`config.mk`:
```
export PLATFORM = ihp-sg13g2
export DESIGN_NAME = fetch_branch_unit_flat
export DESIGN_NICKNAME = d
export VERILOG_FILES = /design/src/rtl/fetch_branch_unit_if.sv /design/src/rtl/fetch_branch_unit.sv /design/src/flat_wrapper.sv
export SDC_FILE = /design/constraint.sdc
export NUM_CORES = 1
export LEC_CHECK = 0
export ABC_AREA = 1
export BUFFER_PORTS_ARGS = -buffer_cell sg13g2_buf_1
export CORE_MARGIN = 20
export CORE_UTILIZATION = 40
export CTS_BUF_LIST = sg13g2_buf_16
export DETAILED_ROUTE_END_ITERATION = 12
export PLACE_DENSITY_LB_ADDON = 0.15
export SYNTH_ARGS = -nofsm -noshare
export SYNTH_HDL_FRONTEND = slang
export SYNTH_SLANG_ARGS = --single-unit
```
`constraint.sdc`:
```
create_clock -name clk -period 1.06 [get_ports clk]
set_clock_uncertainty 0.1 [all_clocks]
set_input_delay 0.106 -clock clk [delete_from_list [all_inputs] [get_ports clk]]
set_output_delay 0.106 -clock clk [all_outputs]
set_load 0.01 [all_outputs]
```
`src/rtl/fetch_branch_unit_if.sv`:
```
// Instruction-memory and execute-stage handshake bundle for fetch_branch_unit.
//   mem_req/mem_addr   : read request and address toward instruction memory
//   mem_ack/mem_rdata  : read completion, data valid in the ack cycle
//   instr_valid/instr_out/exec_ready : valid/ready issue channel toward execute
// master = fetch unit side, slave = memory/execute side.
interface fetch_branch_unit_if #(
  parameter int unsigned ADDR_W  = 8,
  parameter int unsigned INSTR_W = 16
);
  logic               mem_req;
  logic [ADDR_W-1:0]  mem_addr;
  logic               mem_ack;
  logic [INSTR_W-1:0] mem_rdata;
  logic               instr_valid;
  logic [INSTR_W-1:0] instr_out;
  logic               exec_ready;

  modport master (
    output mem_req, mem_addr, instr_valid, instr_out,
    input  mem_ack, mem_rdata, exec_ready
  );

  modport slave (
    input  mem_req, mem_addr, instr_valid, instr_out,
    output mem_ack, mem_rdata, exec_ready
  );
endinterface

```
`src/rtl/fetch_branch_unit.sv`:
```
// Fetch and branch-resolution unit. Fetches from instruction memory at the current PC, resolves
// JMP/BZ/BNZ/CALL/RET/HALT locally and issues every other instruction to execute.
// The PC has no hold input, so "hold" means reloading pc_in.
// Ports:
//   clk, reset_n   : clock, synchronous active-low reset
//   pc_in          : current PC value
//   pc_load_en     : PC load enable (0 lets the PC increment)
//   pc_next_addr   : value loaded when pc_load_en=1
//   zero_flag      : ALU zero flag, sampled in DECODE
//   bus            : memory req/ack and execute valid/ready channel (master side)
//   halted         : unit is in HALTED
//   stack_err      : sticky return-address stack overflow/underflow
module fetch_branch_unit #(
  parameter int unsigned ADDR_W    = 8,
  parameter int unsigned INSTR_W   = 16,
  parameter int unsigned RAS_DEPTH = 4
) (
  input  logic                clk,
  input  logic                reset_n,
  input  logic [ADDR_W-1:0]   pc_in,
  output logic                pc_load_en,
  output logic [ADDR_W-1:0]   pc_next_addr,
  input  logic                zero_flag,
  fetch_branch_unit_if.master bus,
  output logic                halted,
  output logic                stack_err
);

  localparam int unsigned DW = $clog2(RAS_DEPTH + 1);
  localparam logic [DW-1:0] RasFull = DW'(RAS_DEPTH);

  localparam logic [3:0] OpJmp  = 4'h1;
  localparam logic [3:0] OpBz   = 4'h2;
  localparam logic [3:0] OpBnz  = 4'h3;
  localparam logic [3:0] OpCall = 4'h4;
  localparam logic [3:0] OpRet  = 4'h5;
  localparam logic [3:0] OpHalt = 4'hF;

  typedef enum logic [1:0] {StFetch, StDecode, StIssue, StHalted} state_e;

  state_e             state_q, state_d;
  logic [INSTR_W-1:0] ir_q, ir_d;
  logic [DW-1:0]      depth_q, depth_d;
  logic               stack_err_q, stack_err_d;
  logic [ADDR_W-1:0]  ras_q [RAS_DEPTH];

  logic               push;
  logic [ADDR_W-1:0]  ret_addr;
  logic [ADDR_W-1:0]  pop_addr;
  logic [3:0]         opcode;
  logic [ADDR_W-1:0]  target;

  assign opcode    = ir_q[INSTR_W-1 -: 4];
  assign target    = ir_q[ADDR_W-1:0];
  assign ret_addr  = pc_in + ADDR_W'(1);
  assign stack_err = stack_err_q;

  // Top-of-stack entry lives at index depth-1.
  always_comb begin
    pop_addr = '0;
    for (int i = 0; i < int'(RAS_DEPTH); i++) begin
      if (depth_q == DW'(i + 1)) pop_addr = ras_q[i];
    end
  end

  always_comb begin
    state_d         = state_q;
    ir_d            = ir_q;
    depth_d         = depth_q;
    stack_err_d     = stack_err_q;
    push            = 1'b0;
    pc_load_en      = 1'b1;
    pc_next_addr    = pc_in;
    bus.mem_req     = 1'b0;
    bus.mem_addr    = pc_in;
    bus.instr_valid = 1'b0;
    bus.instr_out   = ir_q;
    halted          = 1'b0;

    unique case (state_q)
      StFetch: begin
        bus.mem_req = 1'b1;
        if (bus.mem_ack) begin
          ir_d    = bus.mem_rdata;
          state_d = StDecode;
        end
      end
      StDecode: begin
        state_d = StFetch;
        case (opcode)
          OpJmp: pc_next_addr = target;
          OpBz: begin
            if (zero_flag) pc_next_addr = target;
            else           pc_load_en   = 1'b0;
          end
          OpBnz: begin
            if (!zero_flag) pc_next_addr = target;
            else            pc_load_en   = 1'b0;
          end
          OpCall: begin
            if (depth_q < RasFull) begin
              push         = 1'b1;
              depth_d      = depth_q + DW'(1);
              pc_next_addr = target;
            end else begin
              stack_err_d = 1'b1;
              state_d     = StHalted;
            end
          end
          OpRet: begin
            if (depth_q != '0) begin
              depth_d      = depth_q - DW'(1);
              pc_next_addr = pop_addr;
            end else begin
              stack_err_d = 1'b1;
              state_d     = StHalted;
            end
          end
          OpHalt:  state_d = StHalted;
          default: state_d = StIssue;
        endcase
      end
      StIssue: begin
        bus.instr_valid = 1'b1;
        if (bus.exec_ready) begin
          pc_load_en = 1'b0;
          state_d    = StFetch;
        end
      end
      StHalted: halted = 1'b1;
      default:  state_d = StFetch;
    endcase

    // Reset forces the PC to zero and silences both handshakes; state regs reset in always_ff.
    if (!reset_n) begin
      bus.mem_req     = 1'b0;
      bus.instr_valid = 1'b0;
      pc_load_en      = 1'b1;
      pc_next_addr    = '0;
      halted          = 1'b0;
      push            = 1'b0;
    end
  end

  always_ff @(posedge clk) begin
    if (!reset_n) begin
      state_q     <= StFetch;
      ir_q        <= '0;
      depth_q     <= '0;
      stack_err_q <= 1'b0;
    end else begin
      state_q     <= state_d;
      ir_q        <= ir_d;
      depth_q     <= depth_d;
      stack_err_q <= stack_err_d;
    end
  end

  always_ff @(posedge clk) begin
    for (int i = 0; i < int'(RAS_DEPTH); i++) begin
      if (push && depth_q == DW'(i)) ras_q[i] <= ret_addr;
    end
  end

endmodule

```
`src/flat_wrapper.sv`:
```
// flat-port wrapper written by rule: the top's interface ports become plain ports
module fetch_branch_unit_flat 
#(
  parameter int unsigned ADDR_W    = 8,
  parameter int unsigned INSTR_W   = 16,
  parameter int unsigned RAS_DEPTH = 4
)
  (clk, reset_n, pc_in, pc_load_en, pc_next_addr, zero_flag, halted, stack_err, bus_mem_req, bus_mem_addr, bus_instr_valid, bus_instr_out, bus_mem_ack, bus_mem_rdata, bus_exec_ready);
  fetch_branch_unit_if #(.ADDR_W(ADDR_W), .INSTR_W(INSTR_W)) bus_i ();
  input  logic clk;
  input  logic reset_n;
  input  logic [ADDR_W-1:0] pc_in;
  output logic pc_load_en;
  output logic [ADDR_W-1:0] pc_next_addr;
  input  logic zero_flag;
  output logic halted;
  output logic stack_err;
  output wire logic [$bits(bus_i.mem_req)-1:0] bus_mem_req;
  output wire logic [$bits(bus_i.mem_addr)-1:0] bus_mem_addr;
  output wire logic [$bits(bus_i.instr_valid)-1:0] bus_instr_valid;
  output wire logic [$bits(bus_i.instr_out)-1:0] bus_instr_out;
  input wire logic [$bits(bus_i.mem_ack)-1:0] bus_mem_ack;
  input wire logic [$bits(bus_i.mem_rdata)-1:0] bus_mem_rdata;
  input wire logic [$bits(bus_i.exec_ready)-1:0] bus_exec_ready;
  assign bus_mem_req = bus_i.mem_req;
  assign bus_mem_addr = bus_i.mem_addr;
  assign bus_instr_valid = bus_i.instr_valid;
  assign bus_instr_out = bus_i.instr_out;
  assign bus_i.mem_ack = bus_mem_ack;
  assign bus_i.mem_rdata = bus_mem_rdata;
  assign bus_i.exec_ready = bus_exec_ready;
  fetch_branch_unit #(.ADDR_W(ADDR_W), .INSTR_W(INSTR_W), .RAS_DEPTH(RAS_DEPTH)) u_core (.clk(clk), .reset_n(reset_n), .pc_in(pc_in), .pc_load_en(pc_load_en), .pc_next_addr(pc_next_addr), .zero_flag(zero_flag), .bus(bus_i), .halted(halted), .stack_err(stack_err));
endmodule
```
==> results of run 1 <==
layer usage:
layer	track usage (%)	wire, um	vias up
Metal3	10.9	5500	40
Metal4	0	234	0
Metal1	-	-	1727
Metal5	0	0	-
Metal2	17.7	7410	1387
critical path: stages, from the launching register on:
cell and delay (ps):
dfrbpq_2 210, inv_2 40, nand3_1 140, buf_1 120
buf_8 80, nor2b_1 60, nor2_1 40, nand2_1 50
nand2_1 60, nand2_1 50, nor2_2 30, nor2b_1 50
buf_2 90
area by class of cell:
| class | instances | area (um^2) | share of cell area, % |
|---|---|---|---|
| clock buffer | 9 | 408 | 4.86 |
| clock inverter | 7 | 38.1 | 0.454 |
| inverter | 45 | 290 | 3.46 |
| multi-input combinational | 297 | 2970 | 35.4 |
| sequential | 54 | 2660 | 31.7 |
| tie | 54 | 392 | 4.67 |
| timing repair buffer | 167 | 1630 | 19.5 |
kinds of logic (layout without fill, tap and decap cells):
family / Yosys count / after routing / share of synthesized area, %
other cells: 1 / 54 / 0.127
simple gates: 213 / 213 / 30.0
xor+xnor: 9 / 9 / 2.29
buf+inv: 71 / 228 / 9.26
compound gates: 75 / 75 / 12.0
flops: 54 / 54 / 46.4
per-stage QoR:
stage | cells | util, % | setup WS, ps | setup TNS (ps)
after global placement | 593 | 52.8 | -297 | -5760
final | 633 | 62.2 | -313 | -10250
after detailed placement | 593 | 52.8 | -260 | -6740
after floorplan | 476 | - | -62.2 | -1030
after CTS | 623 | 59.2 | -314 | -8220
after global routing | 633 | 62.2 | -433 | -14270
sequential cells by signal, summed over array words and instances, names as in the netlist:
register              cells
u_core.bus.instr_out     16
u_core.depth_q            3
u_core.ras_q             32
u_core.state_q            2
u_core.stack_err          1
power breakdown:
group,switching (mW),internal (mW)
logic,0.457,0.435
clock network,0.613,1.25
registers,0.106,3.08
total,1.18,4.77
repair_timing:
item	CTS	global route
gates resized for setup	78	68
hold buffers	0	0
setup buffers	15	26
pin swaps	20	32
cloned	0	0
endpoints found under the setup margin	44	60
final timing paths:
check	startpoint	endpoint	slack [ps]	cells past startpoint
worst max register to register	u_core.bus.instr_out[15]	u_core.ras_q[0][7]	-270	10
worst max-delay path	u_core.depth_q[1]	pc_next_addr[3]	-310	12
worst min-delay path	bus_mem_rdata[11]	u_core.bus.instr_out[11]	30	3
worst min register to register	u_core.bus.instr_out[11]	u_core.bus.instr_out[11]	180	2
placed cells by master, fill, tap and decap left out, types with 9 or more instances in the layout:
cell type and count:
nor2_2 44, dfrbpq_1 45, a21oi_1 24, nor3_1 10, nor2b_1 25, nand2_1 50
buf_2 27, buf_8 15, a21oi_2 25, buf_16 11, nand3_1 16, nor2_1 16
nand2_2 29, dfrbpq_2 9, tiehi 54, buf_1 116, o21ai_1 25, inv_1 39
==> impl_metrics.py, run 1 <==
metrics = {
    "sta": {
        "timing.final.crit_share_pct": 130,
        "finalHoldViolCount": 0,
        "layout_setup_ws_ps": -313,
        "drv_fanout": 0,
        "maxSlewViolCount": 0,
        "grt_setup_unrepaired": "yes",
        "fin_hold_ws_ps": 34.3,
        "period_minus_slack_ps": 1370,
        "worst_pin_slew_ps": 272,
        "max_slew_margin_pct": 89.1,
        "finalSetupViolCount": 45,
        "max_freq_mhz": 728,
    },
    "clocking": {
        "cts_max_level": 3,
        "clk_pin_slew_ps": 20,
        "cts.sinks": 54,
        "cts_buffers": 9,
        "cts_root_buf": "buf_16",
        "clk_latency_ps": 160,
        "cts_buffer_depth": 2,
        "cts_tree": "built",
    },
    "synth": {
        "yosys_register_bits": 54,
        "synth_top_area_share_pct": 46.4,
        "avgSynthCellArea_um2": 13.5,
        "yosysMostFrequentCell": "nand2_1",
        "yosys_warnings": 1,
        "synthTopCellsByArea": "dfrbpq_1 46%, nand2_1 10%, a21oi_1 7.8%",
        "syn_inst": 423,
        "ys_top_cells_by_count": "79 x nand2_1, 55 x nor2_1, 54 x dfrbpq_1, 49 x a21oi_1, 43 x inv_1",
        "synth_top_area_cell": "dfrbpq_1",
        "synth-main-ff-cell": "dfrbpq_1",
        "yosysSeqAreaShare_pct": 46.4,
        "syn-cell-area_um2": 5700,
        "synth_cell_types": 23,
    },
    "floorplan": {
        "nWellTaps": 0,
        "dieHeight_um": 159,
        "core_area_um2": 13500,
        "start_util_pct": 42.3,
        "fp.dieArea_um2": 25400,
        "ios": 66,
        "rows": 30,
        "die_x_um": 159,
    },
    "critical_path": {
        "critPathLaunchType": "register",
        "critPathRequiredTime_ps": 850,
        "end_kind": "output port",
        "worstPathArrival_ps": 1170,
        "worst-setup-path-type": "reg -> out",
        "path_max_fanout": 5,
    },
    "route": {
        "vias_per_cell": 4.98,
        "first_iter_violations": 153,
        "finalWirelength_mm": 13.1,
        "drc": 0,
        "wl_per_cell_um": 20.8,
        "vias": 3154,
        "drt_first_pass_iters": 4,
        "antenna_left": 0,
    },
    "status": {
        "status": "finished, violations left",
        "violations": "negative setup slack",
    },
    "finish": {
        "final_area_um2": 8390,
        "fillers": 723,
        "drive_gt1_share_pct": 30.5,
        "antenna_cells": 0,
        "fin_nets": 657,
        "area_delta_synth_final_pct": 47.1,
    },
    "place": {
        "dpl.hpwl_mm": 10.2,
        "portBuffers": 65,
        "place_area_um2": 7130,
        "gp_congestion": 0.523,
    },
    "flow_run": {
        "maxCapViolCount": 0,
    },
    "power": {
        "p_leak_nw": 378,
        "ir_drop_mv": 13.0,
        "p_per_area_nw_per_um2": 708,
        "power_mw": 5.94,
    },
    "global_route": {
        "grt_pass1_wl_mm": 20.3,
        "grt_pass1_vias": 3153,
        "grtUsageTotal_pct": 6.95,
        "grt_max_degree": 9,
        "antenna_found_initial": 0,
        "overflow": 0,
    },
    "min_path": {
        "min_path_type": "in -> reg",
    },
}
Power figures use the tool's default switching activity.
==> inputs of run 2 (changes only) <==
BUFFER_PORTS_ARGS = -buffer_cell sg13g2_buf_4   (was -buffer_cell sg13g2_buf_1)
TNS_END_PERCENT = 1   (was unset)
==> run 2 against run 1 <==
The flow still finishes with violations (negative setup slack). Flip-flop and latch count unchanged. Core utilization down 0.55 points. Total power up 1.1%. Highest routed layer unchanged.
==> impl_metrics.py, run 2 (synthesis results as in run 1) <==
metrics = {
    "power": {
        "p_per_area_nw_per_um2": 722,
        "clkPwrFrac_pct": 31.5,
        "p_leak_nw": 378,
        "p_switching_mw": 1.17,
        "p_seq_share_pct": 52.9,
        "power.share.combinational_pct": 15.6,
        "swShare_pct": 19.4,
        "ir_drop_mv": 15.2,
        "p_int_mw": 4.84,
    },
    "finish": {
        "area_delta_synth_final_pct": 45.8,
        "largest_reg_flops": 32,
        "final_area_um2": 8320,
        "fin_cells": 622,
        "final_common_cell": "buf_4",
        "antenna_cells": 0,
        "layout_common_cells": "71 x buf_4, 58 x nand2_1, 57 x buf_1, 54 x tiehi, 48 x dfrbpq_1",
        "fin_nets": 646,
        "regMostFlops": "u_core.ras_q",
        "drive_gt1_share_pct": 29.4,
    },
    "global_route": {
        "overflow": 0,
        "grt_pass1_wl_mm": 20.0,
        "grtUsageTotal_pct": 6.91,
        "grt_pass1_vias": 3124,
        "antenna_found_initial": 0,
        "grt_max_degree": 9,
    },
    "clocking": {
        "cts_root_buf": "buf_16",
        "cts_buffer_depth": 2,
        "cts_max_level": 3,
        "clk_pin_slew_ps": 30,
        "cts_buffers": 9,
        "cts_tree": "built",
        "cts.sinks": 54,
        "clk_latency_ps": 160,
    },
    "critical_path": {
        "critPathRequiredTime_ps": 850,
        "critPathLaunchType": "register",
        "reg2reg_depth": 10,
        "worst-setup-path-type": "reg -> out",
        "path_max_fanout": 5,
        "worstPathArrival_ps": 1120,
        "reg2reg_from": "u_core.bus.instr_out[14]",
        "r2r_setup_slack_ps": -230,
        "end_kind": "output port",
        "r2r_end": "u_core.ras_q[2][6]",
    },
    "sta": {
        "drv_fanout": 0,
        "period_minus_slack_ps": 1330,
        "maxSlewViolCount": 0,
        "max_slew_margin_pct": 90.4,
        "fin_hold_ws_ps": 40.9,
        "finalHoldViolCount": 0,
        "max_freq_mhz": 754,
        "layout_setup_ws_ps": -265,
        "finalSetupViolCount": 45,
        "timing.final.crit_share_pct": 125,
        "worst_pin_slew_ps": 240,
        "grt_setup_unrepaired": "yes",
    },
    "status": {
        "status": "finished, violations left",
        "violations": "negative setup slack",
    },
    "route": {
        "first_iter_violations": 131,
        "drc": 0,
        "wl_per_cell_um": 20.7,
        "antenna_left": 0,
        "finalWirelength_mm": 12.9,
        "vias": 3074,
        "vias_per_cell": 4.94,
        "drt_first_pass_iters": 4,
    },
    "place": {
        "dpl.hpwl_mm": 10.3,
        "numPlacedInstances": 597,
        "gp_congestion": 0.509,
        "place_area_um2": 7500,
        "portBuffers": 65,
    },
    "floorplan": {
        "fp.dieArea_um2": 25400,
        "core_area_um2": 13500,
        "nWellTaps": 0,
        "start_util_pct": 42.3,
        "dieHeight_um": 159,
        "rows": 30,
        "die_x_um": 159,
        "ios": 66,
    },
    "min_path": {
        "min_to": "u_core.bus.instr_out[11]",
        "min_path_type": "in -> reg",
        "hold_path_depth": 3,
        "worstHoldStart": "bus_mem_rdata[11]",
    },
    "flow_run": {
        "maxCapViolCount": 0,
    },
}
## run 2: cell count changes in the layout (fill, tap and decap cells not counted), sizes merged
cell / previous run / this run
buf: 176 / 165
## run 2: how the worst max path moves through the flow
stage	startpoint	endpoint	slack, ps	cells after the start
after detailed placement	u_core.bus.instr_out[15]	pc_next_addr[7]	-210	9
after global routing	u_core.depth_q[0]	pc_next_addr[2]	-380	11
final	u_core.bus.instr_out[15]	pc_next_addr[5]	-270	9
after CTS	u_core.depth_q[2]	pc_next_addr[5]	-290	12
after floorplan	u_core.bus.instr_out[14]	u_core.ras_q[3][4]	-60	9
after global placement	u_core.bus.instr_out[15]	pc_next_addr[7]	-210	9
## run 2: routing by layer
metal	track usage [%]	vias up	wire length, um
Metal1	-	1709	-
Metal2	17.8	1340	7320
Metal3	10.6	25	5420
Metal4	0.0712	0	120
Metal5	0	-	0
## run 2: power by group through the flow
stage / logic, mW / clock network, mW / registers [mW]
after CTS: 0.866 / 1.92 / 3.18
after global routing: 1.03 / 1.99 / 3.20
after detailed placement: 0.814 / 0 / 3.19
final: 0.935 / 1.89 / 3.18
after global placement: 0.800 / 0 / 3.18
after floorplan: 0.416 / 0 / 3.17
## run 2: area by class of cell
class                   instances  area (um^2)
flip-flops and latches         54         2660
inverters                      45          274
fillers                       743         5180
clock inverters                 7         38.1
tie cells                      54          392
clock buffers                   9          408
repair buffers                156         1800
multi-input cells             297         2750
## run 2: stage by stage
stage	worst slack (ps)	setup TNS, ps	power, mW	utilization, %
floorplan	-62.9	-1060	3.59	-
finish	-265	-7890	6.01	61.6
detailed placement	-209	-6220	4.00	55.6
global route	-376	-13200	6.22	61.6
global placement	-207	-3650	3.98	55.6
CTS	-293	-8200	5.96	60.1
## run 2: critical path: stages, from the launching register on
cell      delay [ps]
dfrbpq_2         220
buf_1             90
nor3_2           110
a21oi_2           90
nor2b_2          100
buf_2             80
nor2b_1           70
nor2_2            40
nor2b_1           60
buf_4            100
## run 2: repair_timing
action | in CTS | in global routing
setup endpoints to repair | 45 | 62
pin swaps | 6 | 12
setup buffers | 8 | 2
gates resized for setup | 31 | 48
hold buffers | 0 | 0
